`config.mk`:
```
export PLATFORM = ihp-sg13g2
export DESIGN_NAME = inst_cache_flat
export DESIGN_NICKNAME = d
export VERILOG_FILES = /design/src/rtl/inst_cache_if.sv /design/src/rtl/inst_cache.sv /design/src/flat_wrapper.sv
export SDC_FILE = /design/constraint.sdc
export NUM_CORES = 2
export LEC_CHECK = 0
export BUFFER_PORTS_ARGS = -buffer_cell sg13g2_buf_2
export CORE_UTILIZATION = 38
export DETAILED_ROUTE_END_ITERATION = 10
export PLACE_DENSITY = 0.51
export SYNTH_ARGS = -nofsm -noshare
export SYNTH_HDL_FRONTEND = slang
export SYNTH_SLANG_ARGS = --single-unit
export TNS_END_PERCENT = 100
```
`constraint.sdc`:
```
create_clock -name clk -period 4.15 [get_ports clk]
set_input_delay 0.83 -clock clk [delete_from_list [all_inputs] [get_ports clk]]
set_output_delay 0.83 -clock clk [all_outputs]
set_load 0.01 [all_outputs]
```
`src/rtl/inst_cache_if.sv`:
```
// Fetch, snoop and refill signals of the instruction cache, grouped for port use.
// Signal suffixes are relative to the cache; slave is the cache side, master the surrounding system.
interface inst_cache_if;
  logic        req_i;
  logic [31:0] pc_i;
  logic        flush_i;
  logic        snoop_we_i;
  logic [31:0] snoop_addr_i;
  logic [31:0] mem_rdata_i;
  logic        mem_ready_i;
  logic        mem_req_o;
  logic [31:0] mem_addr_o;
  logic        cache_hit_o;
  logic [31:0] cache_inst_o;
  logic        stall_o;
  logic [31:0] hit_cnt_o;
  logic [31:0] miss_cnt_o;

  modport slave (
    input  req_i, pc_i, flush_i, snoop_we_i, snoop_addr_i, mem_rdata_i, mem_ready_i,
    output mem_req_o, mem_addr_o, cache_hit_o, cache_inst_o, stall_o, hit_cnt_o, miss_cnt_o
  );

  modport master (
    output req_i, pc_i, flush_i, snoop_we_i, snoop_addr_i, mem_rdata_i, mem_ready_i,
    input  mem_req_o, mem_addr_o, cache_hit_o, cache_inst_o, stall_o, hit_cnt_o, miss_cnt_o
  );
endinterface

```
`src/rtl/inst_cache.sv`:
```
// Direct-mapped, one-word-per-line instruction cache with zero-latency hit, single-word refill,
// flush and store-snoop invalidation. Define ICACHE_STATS_EN to build the hit/miss counters.
module inst_cache #(
  parameter int unsigned INDEX_W = 5
) (
  input  logic         clk,
  input  logic         rst,
  inst_cache_if.slave  bus
);

  localparam int unsigned LINES = 32'(1) << INDEX_W;
  localparam int unsigned TAG_W = 30 - INDEX_W;

  typedef enum logic [0:0] {
    IDLE = 1'b0,
    FILL = 1'b1
  } state_e;

  state_e              state_q, state_d;
  logic                mem_req_q, mem_req_d;
  logic [31:0]         mem_addr_q, mem_addr_d;
  logic                abort_q, abort_d;
  logic [LINES-1:0]    valid_q, valid_d;
  logic [TAG_W-1:0]    tag_q  [LINES];
  logic [31:0]         data_q [LINES];

  logic [INDEX_W-1:0]  idx, snoop_idx, fill_idx;
  logic [TAG_W-1:0]    pc_tag, snoop_tag;
  logic                hit_c;
  logic                miss_c;
  logic                fill_done_c;
  logic                snoop_line_c;
  logic                snoop_fill_c;
  logic                kill_c;
  logic                unused_addr_bits;

  assign idx       = bus.pc_i[INDEX_W+1:2];
  assign pc_tag    = bus.pc_i[31:INDEX_W+2];
  assign snoop_idx = bus.snoop_addr_i[INDEX_W+1:2];
  assign snoop_tag = bus.snoop_addr_i[31:INDEX_W+2];
  assign fill_idx  = mem_addr_q[INDEX_W+1:2];

  assign unused_addr_bits = ^{bus.pc_i[1:0], bus.snoop_addr_i[1:0]};

  // Lookup is combinational; a same-cycle flush suppresses the hit.
  assign hit_c = (state_q == IDLE) & bus.req_i & valid_q[idx]
               & (tag_q[idx] == pc_tag) & ~bus.flush_i;

  assign snoop_line_c = bus.snoop_we_i & (tag_q[snoop_idx] == snoop_tag);
  assign snoop_fill_c = bus.snoop_we_i & (state_q == FILL)
                      & (bus.snoop_addr_i[31:2] == mem_addr_q[31:2]);
  assign fill_done_c  = (state_q == FILL) & bus.mem_ready_i;
  assign kill_c       = abort_q | bus.flush_i | snoop_fill_c;

  assign bus.cache_hit_o  = hit_c;
  assign bus.cache_inst_o = data_q[idx];
  assign bus.stall_o      = bus.req_i & ~hit_c;
  assign bus.mem_req_o    = mem_req_q;
  assign bus.mem_addr_o   = mem_addr_q;

  // Next-state and refill-request logic.
  always_comb begin
    state_d    = state_q;
    mem_req_d  = mem_req_q;
    mem_addr_d = mem_addr_q;
    abort_d    = abort_q;
    miss_c     = 1'b0;
    case (state_q)
      IDLE: begin
        abort_d = 1'b0;
        if (bus.req_i && !hit_c) begin
          state_d    = FILL;
          mem_req_d  = 1'b1;
          mem_addr_d = {bus.pc_i[31:2], 2'b00};
          miss_c     = 1'b1;
        end
      end
      FILL: begin
        if (bus.flush_i || snoop_fill_c) begin
          abort_d = 1'b1;
        end
        if (bus.mem_ready_i) begin
          state_d   = IDLE;
          mem_req_d = 1'b0;
          abort_d   = 1'b0;
        end
      end
      default: begin
        state_d   = IDLE;
        mem_req_d = 1'b0;
        abort_d   = 1'b0;
      end
    endcase
  end

  // Valid update: snoop first so a refill of a new tag is not cleared by the old tag's snoop,
  // then the refill (killed by any pending or same-cycle invalidation), then flush over all.
  always_comb begin
    valid_d = valid_q;
    if (snoop_line_c) begin
      valid_d[snoop_idx] = 1'b0;
    end
    if (fill_done_c) begin
      valid_d[fill_idx] = ~kill_c;
    end
    if (bus.flush_i) begin
      valid_d = '0;
    end
  end

  always_ff @(posedge clk) begin
    if (rst) begin
      state_q    <= IDLE;
      mem_req_q  <= 1'b0;
      mem_addr_q <= '0;
      abort_q    <= 1'b0;
      valid_q    <= '0;
    end else begin
      state_q    <= state_d;
      mem_req_q  <= mem_req_d;
      mem_addr_q <= mem_addr_d;
      abort_q    <= abort_d;
      valid_q    <= valid_d;
    end
  end

  // Tag and data storage carry no reset; validity alone qualifies them.
  always_ff @(posedge clk) begin
    if (fill_done_c && !rst) begin
      tag_q[fill_idx]  <= mem_addr_q[31:INDEX_W+2];
      data_q[fill_idx] <= bus.mem_rdata_i;
    end
  end

`ifdef ICACHE_STATS_EN
  logic [31:0] hit_cnt_q, hit_cnt_d;
  logic [31:0] miss_cnt_q, miss_cnt_d;

  always_comb begin
    hit_cnt_d  = hit_cnt_q;
    miss_cnt_d = miss_cnt_q;
    if (hit_c) begin
      hit_cnt_d = hit_cnt_q + 32'd1;
    end
    if (miss_c) begin
      miss_cnt_d = miss_cnt_q + 32'd1;
    end
  end

  always_ff @(posedge clk) begin
    if (rst) begin
      hit_cnt_q  <= '0;
      miss_cnt_q <= '0;
    end else begin
      hit_cnt_q  <= hit_cnt_d;
      miss_cnt_q <= miss_cnt_d;
    end
  end

  assign bus.hit_cnt_o  = hit_cnt_q;
  assign bus.miss_cnt_o = miss_cnt_q;
`else
  assign bus.hit_cnt_o  = '0;
  assign bus.miss_cnt_o = '0;
`endif

endmodule

```
`src/flat_wrapper.sv`:
```
// flat-port wrapper written by rule: the top's interface ports become plain ports
module inst_cache_flat 
#(
  parameter int unsigned INDEX_W = 5
)
  (clk, rst, bus_req_i, bus_pc_i, bus_flush_i, bus_snoop_we_i, bus_snoop_addr_i, bus_mem_rdata_i, bus_mem_ready_i, bus_mem_req_o, bus_mem_addr_o, bus_cache_hit_o, bus_cache_inst_o, bus_stall_o, bus_hit_cnt_o, bus_miss_cnt_o);
  inst_cache_if bus_i ();
  input  logic clk;
  input  logic rst;
  input wire logic [$bits(bus_i.req_i)-1:0] bus_req_i;
  input wire logic [$bits(bus_i.pc_i)-1:0] bus_pc_i;
  input wire logic [$bits(bus_i.flush_i)-1:0] bus_flush_i;
  input wire logic [$bits(bus_i.snoop_we_i)-1:0] bus_snoop_we_i;
  input wire logic [$bits(bus_i.snoop_addr_i)-1:0] bus_snoop_addr_i;
  input wire logic [$bits(bus_i.mem_rdata_i)-1:0] bus_mem_rdata_i;
  input wire logic [$bits(bus_i.mem_ready_i)-1:0] bus_mem_ready_i;
  output wire logic [$bits(bus_i.mem_req_o)-1:0] bus_mem_req_o;
  output wire logic [$bits(bus_i.mem_addr_o)-1:0] bus_mem_addr_o;
  output wire logic [$bits(bus_i.cache_hit_o)-1:0] bus_cache_hit_o;
  output wire logic [$bits(bus_i.cache_inst_o)-1:0] bus_cache_inst_o;
  output wire logic [$bits(bus_i.stall_o)-1:0] bus_stall_o;
  output wire logic [$bits(bus_i.hit_cnt_o)-1:0] bus_hit_cnt_o;
  output wire logic [$bits(bus_i.miss_cnt_o)-1:0] bus_miss_cnt_o;
  assign bus_i.req_i = bus_req_i;
  assign bus_i.pc_i = bus_pc_i;
  assign bus_i.flush_i = bus_flush_i;
  assign bus_i.snoop_we_i = bus_snoop_we_i;
  assign bus_i.snoop_addr_i = bus_snoop_addr_i;
  assign bus_i.mem_rdata_i = bus_mem_rdata_i;
  assign bus_i.mem_ready_i = bus_mem_ready_i;
  assign bus_mem_req_o = bus_i.mem_req_o;
  assign bus_mem_addr_o = bus_i.mem_addr_o;
  assign bus_cache_hit_o = bus_i.cache_hit_o;
  assign bus_cache_inst_o = bus_i.cache_inst_o;
  assign bus_stall_o = bus_i.stall_o;
  assign bus_hit_cnt_o = bus_i.hit_cnt_o;
  assign bus_miss_cnt_o = bus_i.miss_cnt_o;
  inst_cache #(.INDEX_W(INDEX_W)) u_core (.clk(clk), .rst(rst), .bus(bus_i));
endmodule
```
======== Word-level counts from Yosys, hierarchy flattened ========
Memory sizes are Yosys's and may differ from the RTL's.
Cells that the tools add are included.
operators by class
  order comparisons ....................... 5
  eq/ne operators ......................... 6
  muxes and demuxes ....................... 20
  bitwise operators ....................... 17
  reduce and logical (&&, ||, !) cells .... 10
operator list
  operator                                                                              count
  32-bit two-way mux                                                                    2
  25-bit equality test                                                                  2
  32-bit AND                                                                            1
  32-bit bitwise mux                                                                    1
  32-bit inverter                                                                       1
  30-bit equality test                                                                  1
  5-bit by 6-bit < comparator with 1-bit output (second input constant)                 3
  1-bit two-way mux                                                                     11
  1-bit demux with 5-bit select                                                         2
  5-bit by 1-bit greater-or-equal comparator with 1-bit output (second input constant)  2
  1-bit AND                                                                             9
  1-bit one-hot mux with 2 select lines                                                 3
  1-bit binary-select mux with 5-bit select                                             1
  1-bit logical AND                                                                     4
  2-bit != test (second input constant)                                                 2
  1-bit inverter                                                                        4
  2-bit AND reduction                                                                   2
  3-bit != test (second input constant)                                                 1
  1-bit logical NOT                                                                     2
  1-bit OR                                                                              2
  2-bit OR reduction                                                                    1
  1-bit logical OR                                                                      1
word-level totals
  bits in registers ....................... 65
  bits in writable memories ............... 1824
  input bits .............................. 102
  output and inout port bits .............. 131
  logic and storage cells ................. 65
  memories ................................ 2
memories
  memory         words  bits a word  read ports  clocked after Yosys merged registers in  wr ports  line              RTL
  u_core.data_q  32     32           1           0                                        1         inst_cache.sv:25  logic [31:0] data_q [LINES];
  u_core.tag_q   32     25           2           0                                        1         inst_cache.sv:24  logic [TAG_W-1:0] tag_q [LINES];

======== Longest topological paths before layout ========
  word-level depth ........................ 9
  mapped depth ............................ 16
  mapped depth without buffers ............ 10

======== Least setup slack after synthesis ========
OpenSTA, ideal clock, no wires.
  path kind ............................... input -> output
  start ................................... input bus_pc_i[2]
  end ..................................... output bus_stall_o
  arrival time ............................ 2338 ps
  required time ........................... 3320 ps
  setup slack ............................. 982 ps
  stages .................................. 14
  path buffers ............................ 4
  cell sequence ........................... buf_8 -> buf_16 -> mux4_1 -> mux2_1 -> a22oi_1 -> nand4_1 -> xnor2_1 -> and3_1 -> and4_1 -> nand3_1 -> buf_4 -> buf_4 -> o21ai_1 -> inv_1
on the way
  cells in the longest elaborated chain, start to end .. 7
  elaborated cells between the ends (all ways) .. 9
  classes of those cells .................. eq/ne: 1; mux: 2; bitwise: 5; memory: 1
RTL lines
  what                                                                             line                RTL
  start, declared                                                                  flat_wrapper.sv:11  input wire logic [$bits(bus_i.pc_i)-1:0] bus_pc_i;
  parallel branches: the longest is 3 deep, another holds memory read 32 x 25 bit  n/a
  1-bit AND (*) (2 in a row)                                                       inst_cache.sv:47    & (tag_q[idx] == pc_tag) & ~bus.flush_i;
  1-bit inverter (*)                                                               inst_cache.sv:57    assign bus.stall_o = bus.req_i & ~hit_c;
  1-bit AND (*)                                                                    inst_cache.sv:57
  end, declared                                                                    flat_wrapper.sv:21  output wire logic [$bits(bus_i.stall_o)-1:0] bus_stall_o;
Every way passes the cells marked *. The select of a mux whose other input is x is not followed.

======== Worst setup path after layout ========
  start ................................... input bus_pc_i[2]
  end ..................................... output bus_cache_hit_o
on the way
  cells in the longest elaborated chain, start to end .. 5
  elaborated cells between the ends (all ways) .. 7
  classes of those cells .................. eq/ne: 1; mux: 2; bitwise: 3; memory: 1
RTL lines
  what                                                                             line                RTL
  parallel branches: the longest is 3 deep, another holds memory read 32 x 25 bit  n/a
  1-bit AND (*) (2 in a row)                                                       inst_cache.sv:47
  end, declared                                                                    flat_wrapper.sv:19  output wire logic [$bits(bus_i.cache_hit_o)-1:0] bus_cache_hit_o;
Marked as above.

==> out/results.ini <==
[clock_tree]
clk_pin_slew_ns = 0.02
cts_root_buf = buf_16
clkLatencyLatePin_ns = 0.47
hold_buffers = 0
htree_levels = 6
cts_buffers = 318
cts_tree = built
clock_path_buffers = 4
clock-sinks = 1889

[place]
gp_congestion = 0.486
hpwl_um = 343000
pre_cts_ws_ns = -0.321
io_buffers = 162
place_area_mm2 = 0.190

[power_and_ir_drop]
combinationalPowerShare_pct = 6.9
power.total_mw = 47.7
clkPwrFrac_pct = 37.5
seq_power_share_pct = 55.6
power_density_mw_per_mm2 = 232
peakVddDrop_mv = 6.35
power.switching_fraction_pct = 16.9
p_int_mw = 39.7
p_sw_mw = 8.05
leakagePower_nw = 16900

[cells_and_area]
drive_above_1_share_pct = 9.38
final_area_mm2 = 0.206
area_growth_pct = 18.5
fin_nets = 9563
final_util_pct = 45.3
final_cell_mix = 1889 x dfrbpq_1, 1889 x tiehi, 1731 x mux2_1, 816 x buf_1, 678 x mux4_1

[drt]
wl_um = 454000
wl_metal2_um = 220000
metal4_length_um = 11000
wl_metal3_um = 221000
dr.pass1.iters = 5
wl_per_cell_um = 47.8
via_per_inst = 6.51
drt_iter0_drc = 3415
ant_nets = 0
drc = 0
vias = 61800

[global_routing]
grtUsageTotal_pct = 11.2
antenna_found_initial = 5
grt_pass1_wl_um = 622000
grt_pass1_vias = 65600
grt_max_degree = 17
grt-ovfl-total = 0

[timing]
hold_viol_final = 0
setup_ws_ns = 0.0972
drv_slew = 0
period_minus_slack_ns = 4.05
slew_headroom_pct = 62.0
drv_fanout = 2
finalCritPeriodShare_pct = 97.7
finalClockSkew_ns = 0.0212
max_freq_mhz = 247
tightestPinTransition_ns = 0.952
finalSetupViolCount = 0

[critical_path]
worstPathCellList = buf_2 > buf_8 > buf_16 > buf_4 > buf_2 > mux4_1 > nand2_1 > a21oi_1 > nor4_1 > buf_2 > xnor2_1 > or2_1 > nor4_1 > nand4_1 > nor4_2 > buf_2 > buf_2
cp_max_fo = 8
path_class = primary input to output pin
cp.arrival_ns = 3.22
cp.required_ns = 3.32
slowest_stage = mux4_1
max_stage_delay_ns = 0.26
crit_path_end_kind = output pin
crit_top_cell = buf_2
crit_path_start_kind = primary input

[outcome]
outcome = complete, but fails checks
violations = max-fanout violations

[synth]
synth.avg_cell_area_um2 = 25.8
synth_cells = 6743
yosysSeqAreaShare_pct = 53.2
synth_mux_area_share_pct = 32.9
synth_xor_area_share_pct = 0.701
yosys.area_share.simple_pct = 4.48
synth.distinct_cells = 41
synth_area_mm2 = 0.174
yosysWarnings = 1
synth_comb_area_leader = multiplexers
synth-compound-area-share_pct = 3.06
ys_ff_latch = 1889

[floorplanning]
core_mm2 = 0.455
rows = 178
die-area_mm2 = 0.506
start_util_pct = 38.2
die_h_um = 711
ios = 233
nWellTaps = 0
die_w_um = 711

[run]
drv_cap = 0

[min_path]
hp-class = flop to flop

## cell type report
| class | count | area, um2 |
|---|---|---|
| clock buffer | 338 | 15300 |
| fill | 25300 | 249000 |
| clock inverter | 1 | 5.44 |
| sequential | 1889 | 92500 |
| timing repair buffer | 1336 | 12100 |
| multi-input combinational | 3923 | 71600 |
| inverter | 38 | 241 |
| antenna | 4 | 21.8 |
| tie | 1955 | 14200 |
## metrics by stage
step | hold slack, ns | instances | setup TNS [ns]
detailed placement | 0.288 | 9131 | -0.507
global placement | 0.284 | 9131 | -0.665
CTS | 0.292 | 9470 | 0
global route | 0.309 | 9480 | -0.00498
floorplan | 0.270 | 8696 | 0
finish | 0.293 | 9484 | 0
## cell families (layout without fill, tap and decap cells)
kind of cell    count (synthesis)  in the layout
mux                          2409           2409
flops                        1889           1889
buf+inv                       929           1713
simple gates                  876            876
compound gates                554            554
xor+xnor                       84             84
other cells                     2           1959
## worst paths after layout
check | cells after the start | start | slack (ns) | endpoint
hold reg to reg | 2 | u_core.bus.mem_req_o$_SDFFE_PP0P_ | 0.29 | u_core.bus.mem_req_o$_SDFFE_PP0P_
hold / removal | 2 | u_core.bus.mem_req_o$_SDFFE_PP0P_ | 0.29 | u_core.bus.mem_req_o$_SDFFE_PP0P_
setup / recovery | 17 | bus_pc_i[2] | 0.1 | bus_cache_hit_o
setup reg to reg | 6 | u_core.bus.mem_addr_o[6]$_SDFFE_PP0P_ | 1.38 | u_core.data_q[29][12]$_DFFE_PP_
## registers in the layout, summed over array words and instances (netlist names)
name                   flops
u_core.abort_q             1
u_core.tag_q             800
u_core.data_q           1024
u_core.bus.mem_addr_o     30
u_core.bus.mem_req_o       1
u_core.state_q             1
u_core.valid_q            32
## power by group through the flow
stage / Sequential, mW / Combinational (mW) / Clock, mW
after detailed placement: 26.7 / 3.22 / 0
after floorplan: 26.5 / 2.48 / 0
after CTS: 26.5 / 3.24 / 18.0
final: 26.5 / 3.28 / 17.9
after global placement: 26.7 / 3.21 / 0
after global routing: 26.6 / 3.53 / 18.7
## worst max-delay path: cells and delay by family
family	cells	cell delay, ns
AOI/OAI and AO/OA	1	0.10
xor gates and xnor gates	1	0.07
and+or+nand+nor	6	0.93
buffers and inverters	8	1.02
muxes	1	0.26
## what timing repair did
item                                    in CTS  in global routing
cloned                                       0                  0
gates resized for setup                     11                 48
setup buffers                                0                 10
hold endpoints to repair                     0                  0
pin swaps                                    4                 16
endpoints found under the setup margin       2                  2
## per-layer routing
| layer | part of all wire, % | vias to the layer above | track usage [%] |
|---|---|---|---|
| Metal1 | - | 30800 | - |
| Metal2 | 49 | 29800 | 24.7 |
| Metal5 | 0.19 | - | 0.0660 |
| Metal4 | 2.4 | 22 | 0.304 |
| Metal3 | 49 | 1224 | 20.1 |
## synthesized netlist by cell type (all sizes together)
master     n  share of area [%]
a21oi     62               0.32
a221oi    13               0.11
a22oi    123               0.77
and2      19               0.10
and3       3              0.022
and4       2              0.017
buf      891                5.5
dfrbpq  1889                 53
inv       38               0.13
mux2    1731                 18
mux4     678                 15
nand2    342                1.4
nand2b    63               0.33
nand3     68               0.35
nand3b     1             0.0073
nand4    142               0.89
nor2     109               0.46
nor2b     24               0.14
nor3      27               0.15
nor4      28               0.21
o21ai    356                1.9
or2       13              0.068
or3        1             0.0073
or4       34               0.28
tiehi      1             0.0042
tielo      1             0.0042
xnor2     52               0.43
xor2      32               0.27
Power figures use the tool's default switching activity.
